$ cat src/rtl/memp_vector_streamer.sv
// memp_vector_streamer
//   Read-side sequencer for a memP-style wide vector memory. A start command
//   walks a contiguous range of word addresses on read_address_o. Each word
//   returned by the combinational read port is captured into out_data_o and
//   offered on a valid/ready stream. finish_o pulses for one cycle once the
//   last word has been taken.
//
// Ports
//   clk_i            clock, everything on the rising edge
//   reset_i          synchronous active-high reset
//   start_i          command strobe, only looked at while idle
//   base_address_i   first word address of the command
//   word_count_i     number of words in the command (0 = empty command)
//   read_address_o   registered address driven to the memory read port
//   memory_output_i  combinational read data for read_address_o
//   out_data_o       registered stream word
//   out_valid_o      out_data_o holds a word
//   out_ready_i      downstream takes the word this cycle
//   busy_o           a command is in progress
//   finish_o         one-cycle completion pulse
//   out_last_o       (MEMP_STREAM_LAST_EN only) current word is the final one
//
// Build option
//   MEMP_STREAM_LAST_EN : adds the out_last_o flag. Undefined by default.

module memp_vector_streamer #(
  parameter int element_width = 32,
  parameter int no_of_units   = 8,
  parameter int address_width = 20
) (
  input  logic                                 clk_i,
  input  logic                                 reset_i,
  input  logic                                 start_i,
  input  logic [address_width-1:0]             base_address_i,
  input  logic [address_width-1:0]             word_count_i,
  output logic [address_width-1:0]             read_address_o,
  input  logic [no_of_units*element_width-1:0] memory_output_i,
  output logic [no_of_units*element_width-1:0] out_data_o,
  output logic                                 out_valid_o,
  input  logic                                 out_ready_i,
  output logic                                 busy_o,
  output logic                                 finish_o
`ifdef MEMP_STREAM_LAST_EN
  ,
  output logic                                 out_last_o
`endif
);

  typedef enum logic [1:0] {
    IDLE,
    STREAM,
    DONE
  } state_t;

  state_t                               state_q;
  logic [address_width-1:0]             read_address_q;
  logic [address_width-1:0]             read_address_d;
  logic [address_width-1:0]             remaining_q;
  logic [address_width-1:0]             remaining_d;
  logic [no_of_units*element_width-1:0] out_data_q;
  logic                                 out_valid_q;
  logic                                 busy_q;
  logic                                 finish_q;
  logic                                 slot_free;
  logic                                 load;
`ifdef MEMP_STREAM_LAST_EN
  logic                                 out_last_q;
`endif

  // The output register can take a new word when it is empty or when its
  // current word is being accepted in this same cycle.
  always_comb begin
    slot_free      = !out_valid_q || out_ready_i;
    load           = (state_q == STREAM) && (remaining_q != '0) && slot_free;
    read_address_d = read_address_q + address_width'(1);
    remaining_d    = remaining_q - address_width'(1);
  end

  // Single-process FSM; every output comes straight from a register.
  always_ff @(posedge clk_i) begin
    if (reset_i) begin
      state_q        <= IDLE;
      read_address_q <= '0;
      remaining_q    <= '0;
      out_data_q     <= '0;
      out_valid_q    <= 1'b0;
      busy_q         <= 1'b0;
      finish_q       <= 1'b0;
`ifdef MEMP_STREAM_LAST_EN
      out_last_q     <= 1'b0;
`endif
    end else begin
      finish_q <= 1'b0;
      unique case (state_q)
        IDLE: begin
          if (start_i) begin
            if (word_count_i != '0) begin
              read_address_q <= base_address_i;
              remaining_q    <= word_count_i;
              busy_q         <= 1'b1;
              state_q        <= STREAM;
            end else begin
              // Empty command: report completion without ever going busy.
              finish_q <= 1'b1;
              state_q  <= DONE;
            end
          end
        end
        STREAM: begin
          if (load) begin
            // Word is sampled now, so later writes to this address are not seen.
            out_data_q     <= memory_output_i;
            out_valid_q    <= 1'b1;
            read_address_q <= read_address_d;
            remaining_q    <= remaining_d;
`ifdef MEMP_STREAM_LAST_EN
            out_last_q     <= (remaining_q == address_width'(1));
`endif
          end else if ((remaining_q == '0) && slot_free) begin
            // Final word has left (or is leaving) the output register.
            out_valid_q <= 1'b0;
            finish_q    <= 1'b1;
            state_q     <= DONE;
`ifdef MEMP_STREAM_LAST_EN
            out_last_q  <= 1'b0;
`endif
          end else if (out_valid_q && out_ready_i) begin
            out_valid_q <= 1'b0;
`ifdef MEMP_STREAM_LAST_EN
            out_last_q  <= 1'b0;
`endif
          end
        end
        DONE: begin
          // finish and busy drop together on this edge; start is ignored here.
          busy_q  <= 1'b0;
          state_q <= IDLE;
        end
        default: state_q <= IDLE;
      endcase
    end
  end

  assign read_address_o = read_address_q;
  assign out_data_o     = out_data_q;
  assign out_valid_o    = out_valid_q;
  assign busy_o         = busy_q;
  assign finish_o       = finish_q;
`ifdef MEMP_STREAM_LAST_EN
  assign out_last_o     = out_last_q;
`endif

endmodule

$ cat config.mk
export PLATFORM = asap7
export DESIGN_NAME = memp_vector_streamer
export DESIGN_NICKNAME = d
export VERILOG_FILES = /design/src/rtl/memp_vector_streamer.sv
export SDC_FILE = /design/constraint.sdc
export NUM_CORES = 1
export LEC_CHECK = 0
export ABC_AREA = 0
export BUFFER_PORTS_ARGS = -buffer_cell BUFx2_ASAP7_75t_R
export CAP_MARGIN = 40
export CORE_MARGIN = 2
export CORE_UTILIZATION = 47
export CORNER = BC
export CTS_BUF_LIST = BUFx8_ASAP7_75t_R
export DETAILED_ROUTE_END_ITERATION = 7
export PLACE_DENSITY = 0.89
export SYNTH_ARGS = -nofsm -noshare
export SYNTH_HDL_FRONTEND = slang
export SYNTH_SLANG_ARGS = --single-unit
$ cat constraint.sdc
# times in ps, capacitances in fF
create_clock -name clk_i -period 230 [get_ports clk_i]
set_clock_uncertainty 5 [all_clocks]
set_input_delay 11.5 -clock clk_i [delete_from_list [all_inputs] [get_ports clk_i]]
set_output_delay 11.5 -clock clk_i [all_outputs]
set_load 5 [all_outputs]
==> results of run 1 <==
[timing repair]
item	4_1_cts	5_1_grt
endpoints found under the hold margin	301	298
hold buffers	449	541
resized for setup	0	11
setup endpoints to repair	0	219
setup buffers	0	7
[worst register-to-register path, stage by stage, from the launching register on]
cell and delay (ps):
DFFHQNx1 57, AND3x1 33, OAI21x1 26, BUFx3 36, AO32x1 43, AO32x1 26
[worst min-delay path by stage]
stage                         start                 end  depth (start not counted)
2_1_floorplan    base_address_i[12]  read_address_o[12]                          2
3_3_place_gp     base_address_i[12]  read_address_o[12]                          3
3_5_place_dp     base_address_i[12]  read_address_o[12]                          3
4_1_cts         memory_output_i[80]      out_data_o[80]                          2
5_1_grt        memory_output_i[107]     out_data_o[107]                          4
6_report        memory_output_i[58]      out_data_o[58]                          4
[metrics by stage]
stage / instances / hold slack [ps] / power, mW / setup slack, ps / utilization
6_report: 3243 / -12.8 / 6.57 / 0.366 / 0.795
5_1_grt: 3243 / -16.0 / 6.66 / -1.60 / 0.795
4_1_cts: 2691 / -37.9 / 6.09 / 0.271 / 0.694
3_5_place_dp: 2182 / 26.6 / 4.40 / -3.42 / 0.591
3_3_place_gp: 2182 / 25.9 / 4.38 / 0.903 / 0.591
2_1_floorplan: 1484 / 12.8 / 3.94 / -2.14 / -
[placed cells by master (no fill, tap or decap), drive strengths merged, types with 12 or more instances in the layout]
cell / count
AOI21: 12
OR4: 15
BUF: 1713
AO21: 36
AO32: 36
NOR2: 33
INV: 318
NAND2: 265
OA211: 259
AND3: 16
DFFHQN: 301
[cell type report]
class | count | share of cell area
clock buffers | 42 | 0.0230
clock inverters | 18 | 0.00283
inverters | 300 | 0.0412
multi-input cells | 763 | 0.252
flip-flops and latches | 301 | 0.275
well taps | 148 | 0.0135
repair buffers | 1671 | 0.393
[power by group]
group	internal (mW)	leakage [nW]	switching [mW]
clock network	0.845	6.82	0.784
logic	1.13	138	1.27
registers	2.34	48.7	0.211
[cells by family (layout without fill, tap and decap cells)]
| logic type | Yosys count | after routing | synth area share |
|---|---|---|---|
| XOR/XNOR | 1 | 1 | 0.000840 |
| flip-flops | 301 | 301 | 0.460 |
| buffers and inverters | 421 | 2031 | 0.121 |
| AO/OA/AOI/OAI | 396 | 397 | 0.245 |
| AND/OR/NAND/NOR | 365 | 365 | 0.174 |
[flip-flops by register name, indices dropped and copies added, names as in the netlist]
signal / cells
busy_o: 1
finish_o: 1
out_data_o: 256
out_valid_o: 1
read_address_o: 20
remaining_q: 20
state_q: 2
[per-layer routing]
metal | share of wire | up-vias | wire [um]
M4 | 0.17 | 713 | 1610
M2 | 0.25 | 11800 | 2440
M5 | 0.087 | 10 | 842
M7 | 0.00042 | - | 4
M3 | 0.49 | 3276 | 4720
M1 | - | 8110 | -
M6 | 0.00052 | 2 | 5
==> impl_metrics.tcl, run 1 <==
set metrics [dict create \
    status "finished, violations left" \
    violations "negative hold slack" \
    worstSetupPathType "reg -> reg" \
    post_synth.cell_area_avg_um2 0.129 \
    antenna_left 0 \
    grtUsagem4 0.0743 \
    core_um2 401 \
    io_pins 579 \
    post_drt_wl_per_cell_um 2.97 \
    cts_tree "done" \
    dpl_cell_area_um2 237 \
    yosys-top-cells-count "301 x DFFHQNx1, 300 x INVx1, 264 x NAND2x1, 259 x OA211x2, 63 x BUFx3" \
    cp_cell_sequence "AND3x1 -> OAI21x1 -> BUFx3 -> AO32x1 -> AO32x1" \
    post-dp-hpwl_um 4600 \
    cp-startpoint "state_q[1]" \
    place.port_buffers 578 \
    critPathMaxStageDelay_ps 57 \
    ir_drop_uv 8880 \
    maxCapViolCount 0 \
    placementRows 74 \
    cts_sinks 301 \
    powerDensity_nw_per_um2 20600 \
    ys_top_cells_by_area "DFFHQNx1 46%, OA211x2 16%, NAND2x1 12%" \
    clk_latency_ps 63 \
    cp_data_required_time_ps 285 \
    synth_area_um2 191 \
    r2r_slack_ps 0.4 \
    gp_congestion 0.581 \
    ys_seq_area_frac 0.460 \
    die-area_um2 584 \
    tns_ps 0 \
    hold_path.class "in -> reg" \
    rsz0062_at_grt "yes" \
    ys.flop_type "DFFHQNx1" \
    clk_pin_slew_ps 14 \
    max-slew-margin-rel 0.615 \
    grt_pass1_vias 18200 \
    num_antenna_cells 0 \
    numCtsBuffers 36 \
    cts-htree-levels 2 \
    r2r-end "read_address_o[10]" \
    drt_wl_total_um 9630 \
    fillCellCount 1059 \
    slew_viol_final 0 \
    syn_to_final_growth_pct 67.2 \
    gr-max-usage-layer "M3" \
    setup-violations-final 0 \
    drtPass1Iterations 6 \
    stdcell_area_um2 319 \
    grt_max_degree 77 \
    initial_core_util 0.476 \
    clockBufferDepth 3 \
    layout-drive-gt1-share 0.650 \
    crit_path_max_fanout 21 \
    synth_nets 1784 \
    cp_slowest_cell "DFFHQNx1" \
    grt_first_pass_wirelength_um 10700 \
    crit_family "compound AO/OA/AOI/OAI gates" \
    synth_largest_area_cell "DFFHQNx1" \
    yosys_warnings 1 \
    drc_errors 0 \
    tightest_slew_ps 123 \
    grt_usage 0.143 \
    fmax_ghz 4.35 \
    drt_iter0_markers 754 \
    fin_crit_sh 0.998 \
    use_m2 0.274 \
    cpMostUsedCell "AO32x1" \
    seq_area_um2 87.8 \
    nets 3373 \
    root_buffer "BUFx8" \
    leakage_nw 193 \
    gr-total-overflow 0 \
    synth_top_area_frac 0.460 \
    synth_cell_types 37 \
    synth_seq_cells 301 \
    crit_arrival_ps 285 \
    critPathCaptureType "register" \
    holdWs_ps -12.8 \
    post-route-min-period_ps 230 \
    grtUsagem3 0.296 \
    synthMostInstantiatedCell "DFFHQNx1" \
    async_flop_share 0 \
    startpoint_type "register" \
    syn_inst 1484 \
    hold_violations 70 \
    die_w_um 24.2 \
    r2r_start "state_q[1]" \
    path_depth 5 \
    via_count 23900 \
    endpoint "read_address_o[10]" \
    viasPerCell 7.37 \
    r2r_cells 5 \
    dieHeight_um 24.2 \
    multi_input_area_um2 80.4 \
    path_buf_inv 1 \
]
No activity file was read; power rests on OpenSTA's default activity.
==> run 2: changes to the inputs <==
--- a/constraint.sdc
+++ b/constraint.sdc
@@ -4,3 +4,3 @@
 set_input_delay 11.5 -clock clk_i [delete_from_list [all_inputs] [get_ports clk_i]]
 set_output_delay 11.5 -clock clk_i [all_outputs]
-set_load 5 [all_outputs]
+set_load 0.5 [all_outputs]
==> impl_metrics.tcl, run 2 (same netlist as run 1, synthesis figures left out) <==
set metrics [dict create \
    drc_errors 0 \
    slew_viol_final 0 \
    nets 3375 \
    viasPerCell 7.52 \
    tns_ps -457 \
    cp_cell_sequence "AND5x2 -> AND3x1 -> AO21x2 -> BUFx24 -> NAND2x1 -> OA211x2" \
    clockBufferDepth 3 \
    powerDensity_nw_per_um2 19600 \
    layout_commonest_cell "BUFx2" \
    max-slew-margin-rel 0.582 \
    cts_tree "done" \
    leakage_nw 195 \
    r2r_slack_ps -17 \
    critPathCaptureType "register" \
    dpl_cell_area_um2 237 \
    routed.top_layer "M7" \
    grt_first_pass_wirelength_um 10700 \
    clk_latency_ps 63 \
    via_count 24400 \
    num_antenna_cells 0 \
    crit_path_max_fanout 50 \
    post_drt_wl_per_cell_um 3.04 \
    place_ws_ps 1.13 \
    final_cell_mix "1,571 x BUFx2, 312 x INVx1, 301 x DFFHQNx1" \
    syn_to_final_growth_pct 68.0 \
    wl_m4_um 1700 \
    cp_slowest_cell "DFFHQNx1" \
    min_path_cells 4 \
    grt_max_degree 100 \
    status "finished, violations left" \
    place.port_buffers 578 \
    layout-drive-gt1-share 0.651 \
    post-route-min-period_ps 247 \
    min_from "memory_output_i[15]" \
    setup-violations-final 88 \
    drt_iter0_markers 795 \
    fillCellCount 1027 \
    rsz0062_at_grt "yes" \
    antenna_left 0 \
    drtPass1Iterations 4 \
    hold_violations 44 \
    maxCapViolCount 0 \
    dieHeight_um 24.2 \
    r2r_start "remaining_q[14]" \
    r2r-end "out_data_o[115]" \
    grt_pass1_vias 18300 \
    startpoint_type "register" \
    gr-total-overflow 0 \
    r2r_cells 6 \
    critPathMaxStageDelay_ps 43 \
    die-area_um2 584 \
    crit_arrival_ps 295 \
    drt_wl_total_um 9860 \
    largest_reg_flops 256 \
    violations "negative hold slack, negative setup slack" \
    holdPathEnd "out_data_o[15]" \
    root_buffer "BUFx8" \
    grt_usage 0.144 \
    placementRows 74 \
    worstSetupPathType "reg -> reg" \
    fmax_ghz 4.05 \
    m2Wirelength_um 2480 \
    io_pins 579 \
    gp_congestion 0.589 \
    fin_crit_sh 1.07 \
    cp_data_required_time_ps 278 \
    ir_drop_uv 7600 \
    m3_length_um 4680 \
    die_w_um 24.2 \
    stdcell_area_um2 321 \
    initial_core_util 0.476 \
    numCtsBuffers 37 \
    timing.final.ws_setup_ps -17.0 \
    holdWs_ps -11.0 \
    cts_sinks 301 \
    core_um2 401 \
    tightest_slew_ps 134 \
    clk_pin_slew_ps 13 \
    hold_path.class "in -> reg" \
    cts-htree-levels 2 \
    post-dp-hpwl_um 4610 \
]
run 2: final cells by class:
| cell class | count | area, um2 | area share |
|---|---|---|---|
| Tap cell | 148 | 4.32 | 0.0135 |
| Clock inverter | 20 | 1.28 | 0.00400 |
| Inverter | 300 | 13.2 | 0.0410 |
| Clock buffer | 42 | 7.35 | 0.0229 |
| Timing Repair Buffer | 1672 | 126 | 0.394 |
| Sequential cell | 301 | 87.8 | 0.274 |
| Multi-Input combinational cell | 763 | 80.5 | 0.251 |
run 2: per-stage QoR:
| stage | power, mW | cells | util |
|---|---|---|---|
| 6_report | 6.28 | 3246 | 0.799 |
| 5_1_grt | 6.35 | 3246 | 0.799 |
| 4_1_cts | 5.76 | 2692 | 0.694 |
| 3_5_place_dp | 4.04 | 2179 | 0.591 |
| 3_3_place_gp | 4.02 | 2179 | 0.591 |
| 2_1_floorplan | 3.58 | 1484 | - |
run 2: worst max-delay path by stage:
stage | slack (ps) | to | from
2_1_floorplan | -2 | remaining_q[3] | remaining_q[0]
3_3_place_gp | 3 | out_data_o[170] | remaining_q[4]
3_5_place_dp | 1 | read_address_o[9] | remaining_q[14]
4_1_cts | 0.1 | out_data_o[98] | remaining_q[14]
5_1_grt | -13 | out_data_o[111] | remaining_q[14]
6_report | -17 | out_data_o[115] | remaining_q[14]
run 2: layer usage:
metal	GRT usage	vias to the layer above
M4	0.0761	846
M7	0	-
M1	-	8114
M5	0.0657	20
M6	0	6
M2	0.264	11900
M3	0.299	3486
run 2: timing repair:
action	CTS	global route
setup buffers	0	8
endpoints found under the hold margin	301	289
endpoints found under the setup margin	0	78
hold buffers	451	542
gates resized for setup	0	29
run 2: report_power, final:
| part | switching (mW) | internal [mW] | total, mW | leakage [nW] |
|---|---|---|---|---|
| logic | 0.941 | 1.14 | 2.08 | 139 |
| registers | 0.214 | 2.34 | 2.55 | 48.7 |
| clock network | 0.797 | 0.850 | 1.65 | 6.93 |
run 2: critical path, delay by kind of cell, from the launching register on:
family / cells / cell delay [ps]
compound gates: 2 / 52
buf+inv: 1 / 27
flops: 1 / 43
simple gates: 3 / 68
==> run 3: changes to the inputs <==
Settings changed: CORE_ASPECT_RATIO from default to 1.2.
==> impl_metrics.tcl, run 3 (same netlist as run 1, synthesis figures left out) <==
set metrics [dict create \
    startpoint_type "register" \
    drc_errors 0 \
    num_antenna_cells 0 \
    fin_crit_sh 1.01 \
    status "finished, violations left" \
    fin_util 0.797 \
    die_w_um 22.4 \
    post-route-min-period_ps 232 \
    holdWs_ps -9.90 \
    cts_tree "done" \
    place.port_buffers 578 \
    critPathMaxStageDelay_ps 47 \
    initial_core_util 0.477 \
    max-slew-margin-rel 0.629 \
    tns_ps -6.37 \
    io_pins 579 \
    maxCapViolCount 0 \
    drt_wl_total_um 9830 \
    setup-violations-final 5 \
    placementRows 81 \
    drtPass1Iterations 7 \
    viasPerCell 7.42 \
    tightest_slew_ps 119 \
    crit_arrival_ps 286 \
    hold_path.class "in -> reg" \
    timing.final.ws_setup_ps -2.10 \
    rsz0062_at_grt "yes" \
    cp_cell_sequence "OR4x2 -> OR5x1 -> BUFx3 -> OA21x2 -> AOI22x1 -> BUFx2 -> AOI211x1 -> BUFx2" \
    violations "negative hold slack, negative setup slack" \
    dieHeight_um 26.1 \
    crit_path_max_fanout 6 \
    clk_pin_slew_ps 15 \
    post-dp-hpwl_um 4630 \
    dpl_cell_area_um2 238 \
    grt_pass1_vias 18100 \
    drt_iter0_markers 720 \
    slew_viol_final 0 \
    cts_sinks 301 \
    post_drt_wl_per_cell_um 3.03 \
    final_cell_mix "1,571 x BUFx2, 309 x INVx1, 301 x DFFHQNx1" \
    cp_data_required_time_ps 284 \
    die-area_um2 584 \
    cpMostUsedCell "BUFx2" \
    clk_latency_ps 62 \
    layout-drive-gt1-share 0.649 \
    antenna_left 0 \
    grt_usage 0.144 \
    hold_violations 40 \
    numCtsBuffers 34 \
    grt_max_degree 64 \
    gr-total-overflow 0 \
    layout_commonest_cell "BUFx2" \
    worstSetupPathType "reg -> reg" \
    cp_slowest_cell "OR5x1" \
    syn_to_final_growth_pct 67.1 \
    via_count 24100 \
    place_ws_ps -0.991 \
    core_um2 400 \
    clockBufferDepth 3 \
    fmax_ghz 4.31 \
    largest_reg_flops 256 \
    stdcell_area_um2 319 \
    ir_drop_uv 7100 \
    root_buffer "BUFx8" \
    gp_congestion 0.579 \
    critPathCaptureType "register" \
    fillCellCount 1028 \
    powerDensity_nw_per_um2 19600 \
    nets 3363 \
    cts-htree-levels 2 \
    grt_first_pass_wirelength_um 10800 \
    leakage_nw 193 \
]
-- run 3: cell types whose count changed in the layout (fill, tap and decap cells not counted), sizes merged --
cell / before / now
INV: 319 / 314
CKINVDC: 1 / 0
BUF: 1714 / 1709
NAND2: 266 / 265
-- run 3: area by class of cell --
class / instances / area, um2 / area share
clock buffers: 45 / 7.87 / 0.0247
clock inverters: 14 / 0.700 / 0.00219
inverters: 300 / 13.2 / 0.0412
multi-input cells: 762 / 80.2 / 0.251
flip-flops and latches: 301 / 87.8 / 0.275
well taps: 162 / 4.72 / 0.0148
repair buffers: 1664 / 125 / 0.391
-- run 3: repair_timing --
| action | CTS | global route |
|---|---|---|
| hold endpoints to repair | 301 | 298 |
| setup buffers | 0 | 3 |
| resized for setup | 0 | 6 |
| hold buffers | 451 | 542 |
| setup endpoints to repair | 0 | 96 |
-- run 3: critical path: cells and delay by family, from the launching register on --
family / cells / cell delay [ps]
simple gates: 2 / 82
buf+inv: 3 / 58
flops: 1 / 40
compound gates: 3 / 43
-- run 3: per-layer routing --
metal | track usage | wire, um | vias up
M1 | - | - | 8089
M2 | 0.266 | 2370 | 11700
M3 | 0.307 | 4700 | 3526
M4 | 0.0701 | 1760 | 767
M5 | 0.0614 | 954 | 30
M6 | 0.000923 | 29 | 8
M7 | 0.000963 | 20 | -
-- run 3: where the power goes --
group	internal [mW]	switching (mW)
combinational	1.11	0.926
sequential	2.34	0.214
clock	0.898	0.769
-- run 3: final timing paths --
path	start	slack, ps	depth (start not counted)	endpoint
setup / recovery	read_address_o[2]	-2	8	read_address_o[18]
hold / removal	memory_output_i[169]	-10	4	out_data_o[169]
setup reg to reg	read_address_o[2]	-2	8	read_address_o[18]
hold reg to reg	read_address_o[8]	42	1	read_address_o[8]
-- run 3: stage by stage --
| stage | hold slack [ps] | power, mW | cells |
|---|---|---|---|
| floorplan | 12.8 | 3.58 | 1484 |
| global placement | 25.9 | 4.01 | 2193 |
| detailed placement | 26.8 | 4.04 | 2193 |
| CTS | -36.6 | 5.78 | 2703 |
| global route | -12.5 | 6.33 | 3248 |
| finish | -9.90 | 6.25 | 3248 |
